**config.mk**
```make
export PLATFORM = ihp-sg13g2
export DESIGN_NAME = frame_stream_gen
export DESIGN_NICKNAME = d
export VERILOG_FILES = /design/src/rtl/frame_stream_gen.sv
export SDC_FILE = /design/constraint.sdc
export NUM_CORES = 1
export LEC_CHECK = 0
export ABC_AREA = 1
export BUFFER_PORTS_ARGS = -buffer_cell sg13g2_buf_2
export CORE_MARGIN = 20
export CORE_UTILIZATION = 50
export DETAILED_ROUTE_END_ITERATION = 7
export PLACE_DENSITY = 0.7
export SLEW_MARGIN = 40
export SYNTH_ARGS = -nofsm -noshare
export SYNTH_HDL_FRONTEND = slang
export SYNTH_SLANG_ARGS = --single-unit
```
**constraint.sdc**
```tcl
create_clock -name clk -period 1.3 [get_ports clk]
set_input_delay 0.195 -clock clk [delete_from_list [all_inputs] [get_ports clk]]
set_output_delay 0.195 -clock clk [all_outputs]
set_load 0.1 [all_outputs]
```
**src/rtl/frame_stream_gen.sv**
```systemverilog
// Raster stream source: walks a stored frame in raster order and emits vsync/hsync/de/data.
// Build option FRAME_STREAM_TESTPAT_EN replaces the memory read with an (h + v) test pattern.
module frame_stream_gen #(
  parameter int WIDTH  = 8,
  parameter int H_RES  = 170,
  parameter int V_RES  = 240,
  parameter int H_FP   = 2,
  parameter int H_SYNC = 4,
  parameter int H_BP   = 2,
  parameter int V_FP   = 1,
  parameter int V_SYNC = 2,
  parameter int V_BP   = 1,
  parameter int ADDR_W = $clog2(H_RES * V_RES)
) (
  input  logic              clk,
  input  logic              rstn,
  input  logic              i_start,
  input  logic              i_continuous,
  output logic              o_busy,
  output logic              o_frame_done,
  output logic              o_rd_en,
  output logic [ADDR_W-1:0] o_rd_addr,
  input  logic [WIDTH-1:0]  i_rd_data,
  output logic              o_vsync,
  output logic              o_hsync,
  output logic              o_de,
  output logic [WIDTH-1:0]  o_data
);

  localparam int H_TOTAL = H_RES + H_FP + H_SYNC + H_BP;
  localparam int V_TOTAL = V_RES + V_FP + V_SYNC + V_BP;
  localparam int HC_W    = $clog2(H_TOTAL + 1);
  localparam int VC_W    = $clog2(V_TOTAL + 1);

  localparam logic [HC_W-1:0] H_LAST = HC_W'(H_TOTAL - 1);
  localparam logic [HC_W-1:0] H_ACT  = HC_W'(H_RES);
  localparam logic [HC_W-1:0] HS_BEG = HC_W'(H_RES + H_FP);
  localparam logic [HC_W-1:0] HS_END = HC_W'(H_RES + H_FP + H_SYNC);
  localparam logic [VC_W-1:0] V_LAST = VC_W'(V_TOTAL - 1);
  localparam logic [VC_W-1:0] V_ACT  = VC_W'(V_RES);
  localparam logic [VC_W-1:0] VS_BEG = VC_W'(V_RES + V_FP);
  localparam logic [VC_W-1:0] VS_END = VC_W'(V_RES + V_FP + V_SYNC);

  typedef enum logic [1:0] {IDLE, RUN, FLUSH} state_t;

  state_t          state, state_next;
  logic            flush_cnt;
  logic            done_next;
  logic [HC_W-1:0] h_cnt;
  logic [VC_W-1:0] v_cnt;
  logic            line_end, frame_end;
  logic            active, hs, vs;
  logic            de1, hs1, vs1;

  assign line_end  = (h_cnt == H_LAST);
  assign frame_end = line_end && (v_cnt == V_LAST);
  assign active    = (state == RUN) && (h_cnt < H_ACT) && (v_cnt < V_ACT);
  assign hs        = (state == RUN) && (h_cnt >= HS_BEG) && (h_cnt < HS_END);
  assign vs        = (state == RUN) && (v_cnt >= VS_BEG) && (v_cnt < VS_END);

  always_comb begin
    state_next = state;
    done_next  = 1'b0;
    case (state)
      IDLE:    if (i_start && !o_busy) state_next = RUN;
      RUN:     if (frame_end) state_next = FLUSH;
      FLUSH: begin
        if (flush_cnt) begin
          done_next  = 1'b1;
          state_next = i_continuous ? RUN : IDLE;
        end
      end
      default: state_next = IDLE;
    endcase
  end

  // o_busy stays high through the o_frame_done cycle; a start seen then is ignored.
  always_ff @(posedge clk or negedge rstn) begin
    if (!rstn) begin
      state        <= IDLE;
      flush_cnt    <= 1'b0;
      o_frame_done <= 1'b0;
      o_busy       <= 1'b0;
    end else begin
      state        <= state_next;
      flush_cnt    <= (state == FLUSH) ? ~flush_cnt : 1'b0;
      o_frame_done <= done_next;
      o_busy       <= (state_next != IDLE) || done_next;
    end
  end

  always_ff @(posedge clk or negedge rstn) begin
    if (!rstn) begin
      h_cnt <= '0;
      v_cnt <= '0;
    end else if (state == RUN) begin
      h_cnt <= line_end ? '0 : h_cnt + 1'b1;
      if (line_end) v_cnt <= frame_end ? '0 : v_cnt + 1'b1;
    end else begin
      h_cnt <= '0;
      v_cnt <= '0;
    end
  end

  always_ff @(posedge clk or negedge rstn) begin
    if (!rstn) begin
      de1     <= 1'b0;
      hs1     <= 1'b0;
      vs1     <= 1'b0;
      o_de    <= 1'b0;
      o_hsync <= 1'b0;
      o_vsync <= 1'b0;
    end else begin
      de1     <= active;
      hs1     <= hs;
      vs1     <= vs;
      o_de    <= de1;
      o_hsync <= hs1;
      o_vsync <= vs1;
    end
  end

`ifdef FRAME_STREAM_TESTPAT_EN
  logic [WIDTH-1:0] pat1, data_reg;
  logic             rd_data_unused;

  assign rd_data_unused = ^i_rd_data;
  assign o_rd_en        = 1'b0;
  assign o_rd_addr      = '0;
  assign o_data         = data_reg;

  always_ff @(posedge clk or negedge rstn) begin
    if (!rstn) begin
      pat1     <= '0;
      data_reg <= '0;
    end else begin
      pat1     <= WIDTH'(h_cnt) + WIDTH'(v_cnt);
      data_reg <= de1 ? pat1 : '0;
    end
  end
`else
  logic [ADDR_W-1:0] addr_cnt;

  // Memory returns data in the cycle after the strobe, which is exactly when o_de is up.
  assign o_data = o_de ? i_rd_data : '0;

  always_ff @(posedge clk or negedge rstn) begin
    if (!rstn) begin
      addr_cnt  <= '0;
      o_rd_en   <= 1'b0;
      o_rd_addr <= '0;
    end else begin
      o_rd_en <= active;
      if (active) o_rd_addr <= addr_cnt;
      if (state != RUN)  addr_cnt <= '0;
      else if (active)   addr_cnt <= addr_cnt + 1'b1;
    end
  end
`endif

endmodule

```
==> out/qor.csv, run 1 <==
metric,value,unit
Final #Nets,380,
most instantiated library cell after synthesis,sg13g2_dfrbpq_1,
Fin Hold WS,0.0941,ns
FP Rows,25,
cell depth of the worst hold path,3,
number of H-tree levels,4,
final cycle utilization of the critical path,92.4,%
Register-to-Register Setup Slack,0.1,ns
Tightest Pin Transition,0.227,ns
data arrival time of the critical path,1.01,ns
sort of element at the start of the critical path,flop,
prevailing post-synth register cell,sg13g2_dfrbpq_1,
Chip Width,138,um
overall die area,19000,um^2
final critical-path required period,1.20,ns
post-placement setup slack,0.0451,ns
clock buffer depth,2,
Hold Crit Start,i_continuous,
total via count after detailed routing,2100,
Power Dens Cells,684,nW/um^2
Reg2Reg Depth,11,
cell types with the largest area share after synthesis,"sg13g2_dfrbpq_1 60%, sg13g2_nand2_1 7.3%, sg13g2_nor2_1 4.7%",
Tapcells,0,
detailed-route vias per instance,5.66,
wire length after detailed routing,8060,um
# hold bufs at CTS,0,
"Worst Setup Slack, final",0.0986,ns
number of max-slew violations in the final report,0,
antenna cells,0,
height of the die,138,um
Mapped Cells,283,
upper clock frequency limit,0.832,GHz
latest clock arrival within the worst-skew pair,0.33,ns
Boundary Pins,42,
routing usage on Metal2,15.1,%
global-route wire length before repair,12800,um
total gr overflow,0,
starting utilization of the core area,52.0,%
net count of the mapped netlist,295,
Max-cap violations,0,
Sink Count,59,
final setup violation count,0,
wire per inst,21.7,um
reg-to-reg critical path startpoint,addr_cnt[1],
root buf cell,sg13g2_buf_4,
worst setup path class,reg -> out,
"Hold Violations, Final",0,
slowest cell on the critical path,sg13g2_buf_2,
synthesis-to-layout area growth,20.9,%
"Critical Path, Cell by Cell","buf_1, nand2_1, inv_1, buf_2",
number of antenna violations at the first check in global routing,0,
worst vdd ir,11900,uV
outcome,finished with violations,
static leakage,244,nW
critical path data required time,1.11,ns
number of synthesized register bits,59,
GR Layer Usage Metal4,0,%
Mapped Area,4790,um^2
clock tree from TritonCTS,built,
number of violations reported at the end of detailed-routing iteration 0,123,
worst stage delay on the critical path,0.21,ns
number of iterations in the first detailed-routing pass,4,
largest area contributor in the netlist,sg13g2_dfrbpq_1,
number of buffers created by CTS,17,
relative max-transition margin,90.9,%
share of the synthesized area in the top cell type,60.4,%
worst flop-to-flop path endpoint,addr_cnt[12],
syn avg cell area,16.9,um^2
layer with the highest usage after global routing,Metal2,
fraction of layout cells with a size suffix above 1,23.5,%
sequential element share of the synthesized area,60.4,%
post-route ant nets,0,
endpoint kind of the worst setup timing path,output port,
I/O Buffers,41,
placed wire-length estimate,6220,um
total core area,9210,um^2
Commonest cells post-synth,"59 x sg13g2_dfrbpq_1, 48 x sg13g2_nand2_1, 39 x sg13g2_inv_1",
via count of the first global-routing pass,2146,
capture endpoint of the worst hold path,state[0],
maximum number of pins on one net before global-route repair,17,
pins over their fanout limit,1,
clock slew at the register clock pins of the worst setup and hold paths,0.03,ns
"Warnings, synthesis",1,
type of the worst min-delay path,in -> reg,
worst clock skew on the final layout,0.00333,ns
post-synthesis cell type count,29,
top fanout value on the critical path,8,
violations in the final reports,max-fanout violations,
Metal3 routing resource usage after global routing,9.57,%
DRC Markers,0,
final weighted congestion of routability-driven global placement,0.594,
gr usage total,6.00,%
## where the power goes
| part | switching, W | internal [W] |
|---|---|---|
| logic | 0.0000770 | 0.0000244 |
| clock network | 0.000517 | 0.000937 |
| registers | 0 | 0.00240 |
| total | 0.000594 | 0.00337 |
## per-stage QoR
stage          area [um^2]  utilization, %  setup TNS, ns  cells  total power [W]
2_1_floorplan         4790               -              0    283          0.00248
3_3_place_gp          5320            57.8              0    344          0.00253
3_5_place_dp          5320            57.8              0    344          0.00253
4_1_cts               5740            62.3              0    366          0.00398
5_1_grt               5790            62.9      -0.000849    371          0.00405
6_report              5790            62.9              0    371          0.00396
## routing by layer
| layer | vias up | share of wire, % | routed length (um) |
|---|---|---|---|
| Metal5 | - | 0 | 0 |
| Metal4 | 0 | 1.2 | 94 |
| Metal2 | 950 | 54 | 4380 |
| Metal1 | 1130 | - | - |
| Metal3 | 20 | 44 | 3590 |
## repair_timing
item / in CTS / in global routing
resized for setup: 0 / 1
setup buffers: 0 / 5
setup endpoints to repair: 0 / 6
## worst max path at each step
stage / from / slack, ns / to
final: o_de / 0.1 / o_data[4]
after global routing: h_cnt[6] / -0.0008 / o_rd_addr[5]
after CTS: addr_cnt[1] / 0.04 / addr_cnt[15]
after detailed placement: addr_cnt[1] / 0.05 / addr_cnt[15]
after global placement: addr_cnt[1] / 0.05 / addr_cnt[15]
after floorplan: o_de / 0.16 / o_data[6]
## critical path, delay by kind of cell, from the launching register on
family / cells / cell delay [ns]
buffers and inverters: 3 / 0.40
flip-flops: 1 / 0.18
AND/OR/NAND/NOR: 1 / 0.09
## placed cells by master (no fill, tap or decap), types with 2 or more instances in the layout
| master | netlist | layout |
|---|---|---|
| sg13g2_dfrbpq_1 | 59 | 59 |
| sg13g2_nand2_1 | 48 | 48 |
| sg13g2_buf_2 | 2 | 47 |
| sg13g2_inv_1 | 39 | 44 |
| sg13g2_nor2_1 | 31 | 31 |
| sg13g2_buf_1 | 2 | 22 |
| sg13g2_nor3_1 | 19 | 19 |
| sg13g2_o21ai_1 | 17 | 17 |
| sg13g2_buf_8 | 0 | 17 |
| sg13g2_a21oi_1 | 12 | 11 |
| sg13g2_nand3_1 | 9 | 9 |
| sg13g2_nor2b_1 | 8 | 8 |
| sg13g2_nand2_2 | 6 | 6 |
| sg13g2_mux2_1 | 4 | 4 |
| sg13g2_nor2_2 | 4 | 4 |
| sg13g2_nor4_2 | 3 | 3 |
| sg13g2_inv_2 | 3 | 3 |
| sg13g2_nand2b_1 | 2 | 2 |
| sg13g2_and3_1 | 2 | 2 |
| sg13g2_a21o_1 | 2 | 2 |
| sg13g2_nor2b_2 | 2 | 2 |
| sg13g2_buf_4 | 1 | 2 |
## registers in the layout, summed over array words and instances (netlist names)
register	flops
addr_cnt	16
o_rd_addr	16
h_cnt	8
v_cnt	8
state	2
flush_cnt	1
hs1	1
o_busy	1
o_de	1
o_frame_done	1
o_hsync	1
o_rd_en	1
o_vsync	1
vs1	1
## cell families after synthesis
| family | synth area share, % |
|---|---|
| multiplexers | 1.93 |
| buffers and inverters | 5.88 |
| AO/OA/AOI/OAI | 6.56 |
| AND/OR/NAND/NOR | 25.2 |
| flip-flops | 60.4 |
## layout make-up
class / instances / area [um^2]
fillers: 493 / 3420
repair buffers: 71 / 624
inverters: 42 / 234
multi-input cells: 177 / 1620
clock inverters: 5 / 27.2
clock buffers: 17 / 392
flip-flops and latches: 59 / 2890
Power figures use the tool's default switching activity.
==> inputs of run 2 (changes only) <==
--- a/config.mk
+++ b/config.mk
@@ -10,7 +10,7 @@
 export CORE_MARGIN = 20
 export CORE_UTILIZATION = 50
 export DETAILED_ROUTE_END_ITERATION = 7
-export PLACE_DENSITY = 0.7
+export PLACE_DENSITY = 0.73
 export SLEW_MARGIN = 40
 export SYNTH_ARGS = -nofsm -noshare
 export SYNTH_HDL_FRONTEND = slang
==> constraint.sdc (replaced) <==
create_clock -name clk -period 1.05 [get_ports clk]
set_input_delay 0.1575 -clock clk [delete_from_list [all_inputs] [get_ports clk]]
set_output_delay 0.1575 -clock clk [all_outputs]
set_load 0.1 [all_outputs]
==> run 2 against run 1 <==
Net effect: the run ends with max-fanout violations, negative setup slack unresolved; total power rose by 25%; non-clock buffer count increased by 55; critical path depth increased by 4; wire length increased by 19%; sequential power increased by 24%; via count rose by 14%; final area up 16%; clock skew rose by 0.0043 ns; sequential share of layout area fell by 6.5 points.
==> out/qor.csv, run 2 (synthesis results as in run 1) <==
metric,value,unit,change
outcome,finished with violations,,
violations in the final reports,"max-fanout violations, negative setup slack",,
total core area,9210,um^2,unchanged
final weighted congestion of routability-driven global placement,0.547,,-8.0%
Final #Nets,435,,+14%
root buf cell,sg13g2_buf_4,,
Boundary Pins,42,,unchanged
pins over their fanout limit,1,,unchanged
latest clock arrival within the worst-skew pair,0.33,ns,about the same
number of H-tree levels,4,,unchanged
# hold bufs at CTS,0,,unchanged
worst vdd ir,7750,uV,-35%
I/O Buffers,41,,unchanged
Sink Count,59,,unchanged
final cycle utilization of the critical path,105,%,
number of antenna violations at the first check in global routing,0,,unchanged
top fanout value on the critical path,3,,-5
topmost layer with routed signal wires,Metal4,,
Tightest Pin Transition,0.251,ns,+0.0240 ns
capture endpoint of the worst hold path,state[0],,
critical path data required time,1.26,ns,+0.15 ns
via count of the first global-routing pass,2298,,+7.1%
"Worst Setup Slack, final",-0.0478,ns,-0.146 ns
final setup violation count,11,,+11
synthesis-to-layout area growth,39.8,%,
highest-count cells in the layout ignoring fill and taps,"63 x sg13g2_buf_1, 50 x sg13g2_dfrbpq_1, 48 x sg13g2_buf_2",,
FP Rows,25,,unchanged
antenna cells,0,,unchanged
Reg2Reg Depth,8,,-3
Chip Width,138,um,unchanged
Hold Crit Start,i_continuous,,
number of max-slew violations in the final report,0,,unchanged
worst setup path class,reg -> reg,,
overall die area,19000,um^2,unchanged
post-route ant nets,0,,unchanged
number of violations reported at the end of detailed-routing iteration 0,126,,+2.4%
static leakage,214,nW,-12%
"Hold Violations, Final",0,,unchanged
Metal3 wire len,3650,um,+1.7%
clock tree from TritonCTS,built,,
placed wire-length estimate,6590,um,+5.8%
fraction of layout cells with a size suffix above 1,38.5,%,+15 points
worst clock skew on the final layout,0.00764,ns,+0.00431 ns
detailed-route vias per instance,5.60,,-1.1%
type of the worst min-delay path,in -> reg,,
total via count after detailed routing,2386,,+14%
cell depth of the worst hold path,3,,unchanged
endpoint kind of the worst setup timing path,flop,,
gr usage total,6.67,%,+0.67 points
maximum number of pins on one net before global-route repair,17,,unchanged
wire per inst,22.5,um,+3.4%
Placed Instances,382,,+11%
clock buffer depth,2,,unchanged
Regs by FF count,"addr_cnt: 16 flops, o_rd_addr: 16 flops",,
sort of element at the start of the critical path,flop,,
unrepaired setup endpoints after global routing,yes,,
detailed-routed wire length on Metal4,340,um,+260%
relative max-transition margin,90.0,%,-0.96 points
Max-cap violations,0,,unchanged
upper clock frequency limit,0.911,GHz,
Metal2 routed wirelength after detailed routing,5590,um,+27%
data arrival time of the critical path,1.31,ns,+0.30 ns
worst flop-to-flop path endpoint,v_cnt[7],,
"most common cell after layout, fill and taps aside",sg13g2_buf_1,,
Tapcells,0,,unchanged
number of buffers created by CTS,17,,unchanged
clock slew at the register clock pins of the worst setup and hold paths,0.03,ns,about the same
height of the die,138,um,unchanged
reg-to-reg critical path startpoint,h_cnt[6],,
number of iterations in the first detailed-routing pass,4,,unchanged
wire length after detailed routing,9570,um,+19%
final critical-path required period,1.10,ns,
Power Dens Cells,738,nW/um^2,+7.8%
"Cell Count, Final, Fillers Out",426,,+15%
starting utilization of the core area,52.0,%,unchanged
Register-to-Register Setup Slack,-0.05,ns,-0.15 ns
Final Core Density,72.7,%,+9.8 points
global-route wire length before repair,14200,um,+11%
DRC Markers,0,,unchanged
total gr overflow,0,,unchanged
-- run 2: worst max path at each step --
stage               slack [ns]   startpoint      endpoint  cells after the start
finish                   -0.05     h_cnt[6]      v_cnt[7]                      8
global route             -0.13  addr_cnt[4]  addr_cnt[12]                     11
CTS                      -0.03  addr_cnt[1]  addr_cnt[12]                     10
detailed placement       -0.07  addr_cnt[6]  addr_cnt[12]                     10
global placement         -0.03     h_cnt[4]  addr_cnt[15]                      8
floorplan                0.005  addr_cnt[1]  addr_cnt[15]                      7
-- run 2: stage by stage --
| stage | cell area [um^2] | worst slack, ns | setup TNS (ns) | total power (W) | hold WS, ns |
|---|---|---|---|---|---|
| 2_1_floorplan | 4790 | 0.00476 | 0 | 0.00307 | 0.184 |
| 3_3_place_gp | 5620 | -0.0257 | -0.0629 | 0.00313 | 0.185 |
| 3_5_place_dp | 5620 | -0.0678 | -0.394 | 0.00313 | 0.184 |
| 4_1_cts | 6230 | -0.0288 | -0.116 | 0.00494 | 0.0433 |
| 5_1_grt | 6690 | -0.127 | -1.90 | 0.00507 | 0.0584 |
| 6_report | 6690 | -0.0478 | -0.228 | 0.00494 | 0.0572 |
-- run 2: routing by layer --
metal | up-vias | GRT usage [%]
Metal1 | 1239 | -
Metal2 | 1088 | 18.2
Metal3 | 59 | 9.50
Metal4 | 0 | 0.123
Metal5 | - | 0
-- run 2: report_power, final --
group,total [W],internal [W],switching [W]
clock network,0.00180,0.00116,0.000641
registers,0.00298,0.00298,0
logic,0.000156,0.0000539,0.000102
-- run 2: worst max-delay path, stage by stage, from the launching register on --
cell and delay (ns):
sg13g2_dfrbpq_1 0.18, sg13g2_inv_2 0.04, sg13g2_nand2_2 0.06, sg13g2_nor4_2 0.23, sg13g2_nand3_1 0.17, sg13g2_buf_1 0.11
sg13g2_buf_1 0.08, sg13g2_nand3_1 0.06, sg13g2_nand2_2 0.05
-- run 2: layout make-up --
type / count / area, um^2
flip-flops and latches: 59 / 2910
fillers: 395 / 2510
multi-input cells: 177 / 1830
repair buffers: 126 / 1280
clock buffers: 17 / 392
inverters: 42 / 259
clock inverters: 5 / 27.2
-- run 2: repair_timing --
action	in CTS	in global routing
setup buffers	8	18
pin swaps	4	16
setup endpoints to repair	32	51
resized for setup	26	73
==> inputs of run 3 (changes only) <==
--- a/config.mk
+++ b/config.mk
@@ -7,10 +7,10 @@
 export LEC_CHECK = 0
 export ABC_AREA = 1
 export BUFFER_PORTS_ARGS = -buffer_cell sg13g2_buf_2
-export CORE_MARGIN = 20
-export CORE_UTILIZATION = 50
+export CORE_MARGIN = 24
+export CORE_UTILIZATION = 51
 export DETAILED_ROUTE_END_ITERATION = 7
-export PLACE_DENSITY = 0.73
+export PLACE_DENSITY = 0.75
 export SLEW_MARGIN = 40
 export SYNTH_ARGS = -nofsm -noshare
 export SYNTH_HDL_FRONTEND = slang
==> run 3 against run 2 <==
Net effect: the run still ends with max-fanout violations, negative setup slack unresolved; register-to-register slack got worse by 0.09 ns; final cell count shrank 0.47%; combinational power up 4%; critical endpoint is now addr_cnt[15].
==> out/qor.csv, run 3 (synthesis results as in run 1) <==
metric,value,unit,change
top fanout value on the critical path,3,,unchanged
post-route ant nets,0,,unchanged
worst vdd ir,6330,uV,-18%
number of antenna violations at the first check in global routing,0,,unchanged
I/O Buffers,41,,unchanged
Final #Nets,433,,-0.46%
Boundary Pins,42,,unchanged
"Hold Violations, Final",0,,unchanged
slowest cell on the critical path,sg13g2_dfrbpq_1,,
outcome,finished with violations,,
global-route wire length before repair,14600,um,+2.9%
pins over their fanout limit,1,,unchanged
static leakage,190,nW,-11%
Register-to-Register Setup Slack,-0.14,ns,-0.09 ns
Max-cap violations,0,,unchanged
root buf cell,sg13g2_buf_4,,
Sink Count,59,,unchanged
setup TNS after final layout,-1.40,ns,-1.17 ns
Tightest Pin Transition,0.241,ns,-0.00979 ns
highest-count cells in the layout ignoring fill and taps,"61 x sg13g2_buf_1, 54 x sg13g2_dfrbpq_1, 47 x sg13g2_buf_2",,
Placed Instances,388,,+1.6%
final weighted congestion of routability-driven global placement,0.627,,+15%
number of buffers created by CTS,17,,unchanged
final critical-path required period,1.19,ns,+0.0909 ns
capture endpoint of the worst hold path,o_busy,,
maximum number of pins on one net before global-route repair,17,,unchanged
number of violations reported at the end of detailed-routing iteration 0,156,,+24%
wire per inst,23.4,um,+4.2%
Reg2Reg Depth,9,,+1
violations in the final reports,"max-fanout violations, negative setup slack",,
clock tree from TritonCTS,built,,
upper clock frequency limit,0.841,GHz,-7.6%
overall die area,21000,um^2,+10%
height of the die,145,um,+5.1%
total core area,8750,um^2,-4.9%
synthesis-to-layout area growth,38.2,%,
final setup violation count,27,,+16
number of H-tree levels,4,,unchanged
Fin Hold WS,0.0597,ns,+0.00251 ns
relative max-transition margin,90.4,%,+0.39 points
final cycle utilization of the critical path,113,%,+8.7 points
gr usage total,6.14,%,-0.53 points
Hold Crit Start,i_continuous,,
data arrival time of the critical path,1.40,ns,+0.09 ns
wire length after detailed routing,9930,um,+3.7%
Chip Width,145,um,+5.1%
latest clock arrival within the worst-skew pair,0.33,ns,about the same
detailed-route vias per instance,5.49,,-1.9%
via count of the first global-routing pass,2361,,+2.7%
DRC Markers,0,,unchanged
"most common cell after layout, fill and taps aside",sg13g2_buf_1,,
endpoint kind of the worst setup timing path,flop,,
worst stage delay on the critical path,0.20,ns,-0.03 ns
clock buffer depth,2,,unchanged
sort of element at the start of the critical path,flop,,
Power Dens Cells,747,nW/um^2,+1.2%
starting utilization of the core area,54.7,%,+2.7 points
number of iterations in the first detailed-routing pass,6,,+2
cell depth of the worst hold path,3,,unchanged
"Critical Path, Cell by Cell","nand2_2, nor2_2, nand3_1, buf_2, nor4_2, buf_1, nand4_1, nand2_1, nor2b_2",,
worst clock skew on the final layout,0.00511,ns,-0.00253 ns
Regs by FF count,"addr_cnt: 16 flops, o_rd_addr: 16 flops",,
# hold bufs at CTS,0,,unchanged
reg-to-reg critical path startpoint,addr_cnt[3],,
"Cell Count, Final, Fillers Out",424,,-0.47%
clock slew at the register clock pins of the worst setup and hold paths,0.03,ns,about the same
total via count after detailed routing,2329,,-2.4%
fraction of layout cells with a size suffix above 1,34.9,%,-3.6 points
total gr overflow,0,,unchanged
FP Rows,24,,-4.0%
type of the worst min-delay path,in -> reg,,
placed wire-length estimate,6680,um,+1.4%
worst flop-to-flop path endpoint,addr_cnt[15],,
unrepaired setup endpoints after global routing,yes,,
Final Core Density,75.6,%,+2.9 points
"Worst Setup Slack, final",-0.139,ns,-0.0909 ns
Tapcells,0,,unchanged
number of max-slew violations in the final report,0,,unchanged
antenna cells,0,,unchanged
worst setup path class,reg -> reg,,
critical path data required time,1.26,ns,about the same
-- run 3: how the worst max path moves through the flow --
stage                startpoint           end  slack [ns]
finish              addr_cnt[3]  addr_cnt[15]       -0.14
detailed placement  addr_cnt[0]  addr_cnt[12]       -0.14
global route        addr_cnt[4]  addr_cnt[15]       -0.22
CTS                 addr_cnt[0]  addr_cnt[15]       -0.09
floorplan           addr_cnt[1]  addr_cnt[15]       0.005
global placement    addr_cnt[0]  addr_cnt[12]       -0.04
-- run 3: routing by layer --
| metal | track usage, % | routed length, um | vias to the layer above | part of all wire [%] |
|---|---|---|---|---|
| Metal2 | 14.8 | 5460 | 1051 | 55 |
| Metal5 | 0 | 0 | - | 0 |
| Metal1 | - | - | 1239 | - |
| Metal3 | 10.1 | 4200 | 39 | 42 |
| Metal4 | 0.215 | 267 | 0 | 2.7 |
-- run 3: cell type report --
class / count / area (um^2)
clock buffer: 17 / 392
clock inverter: 5 / 27.2
fill: 362 / 2140
inverter: 42 / 261
multi-input combinational: 177 / 1750
sequential: 59 / 2900
timing repair buffer: 124 / 1280
-- run 3: power by group --
part	internal (W)	total, W	switching [W]
sequential	0.00298	0.00298	0
combinational	0.0000576	0.000163	0.000105
clock	0.00116	0.00180	0.000638
-- run 3: timing repair --
action                     CTS  global route
resized for setup           32            58
setup endpoints to repair   35            52
pin swaps                    8            16
setup buffers                6             8
-- run 3: per-stage QoR --
stage	total power [W]	worst slack, ns	instance area (um^2)
2_1_floorplan	0.00307	0.00476	4790
3_3_place_gp	0.00313	-0.0406	5640
3_5_place_dp	0.00313	-0.140	5640
4_1_cts	0.00493	-0.0855	6270
5_1_grt	0.00507	-0.225	6620
6_report	0.00494	-0.139	6620
-- run 3: critical path: cells and delay by family (launching register included) --
family | cells | cell delay [ns]
DFF | 1 | 0.20
buffers and inverters | 2 | 0.24
and+or+nand+nor | 7 | 0.63
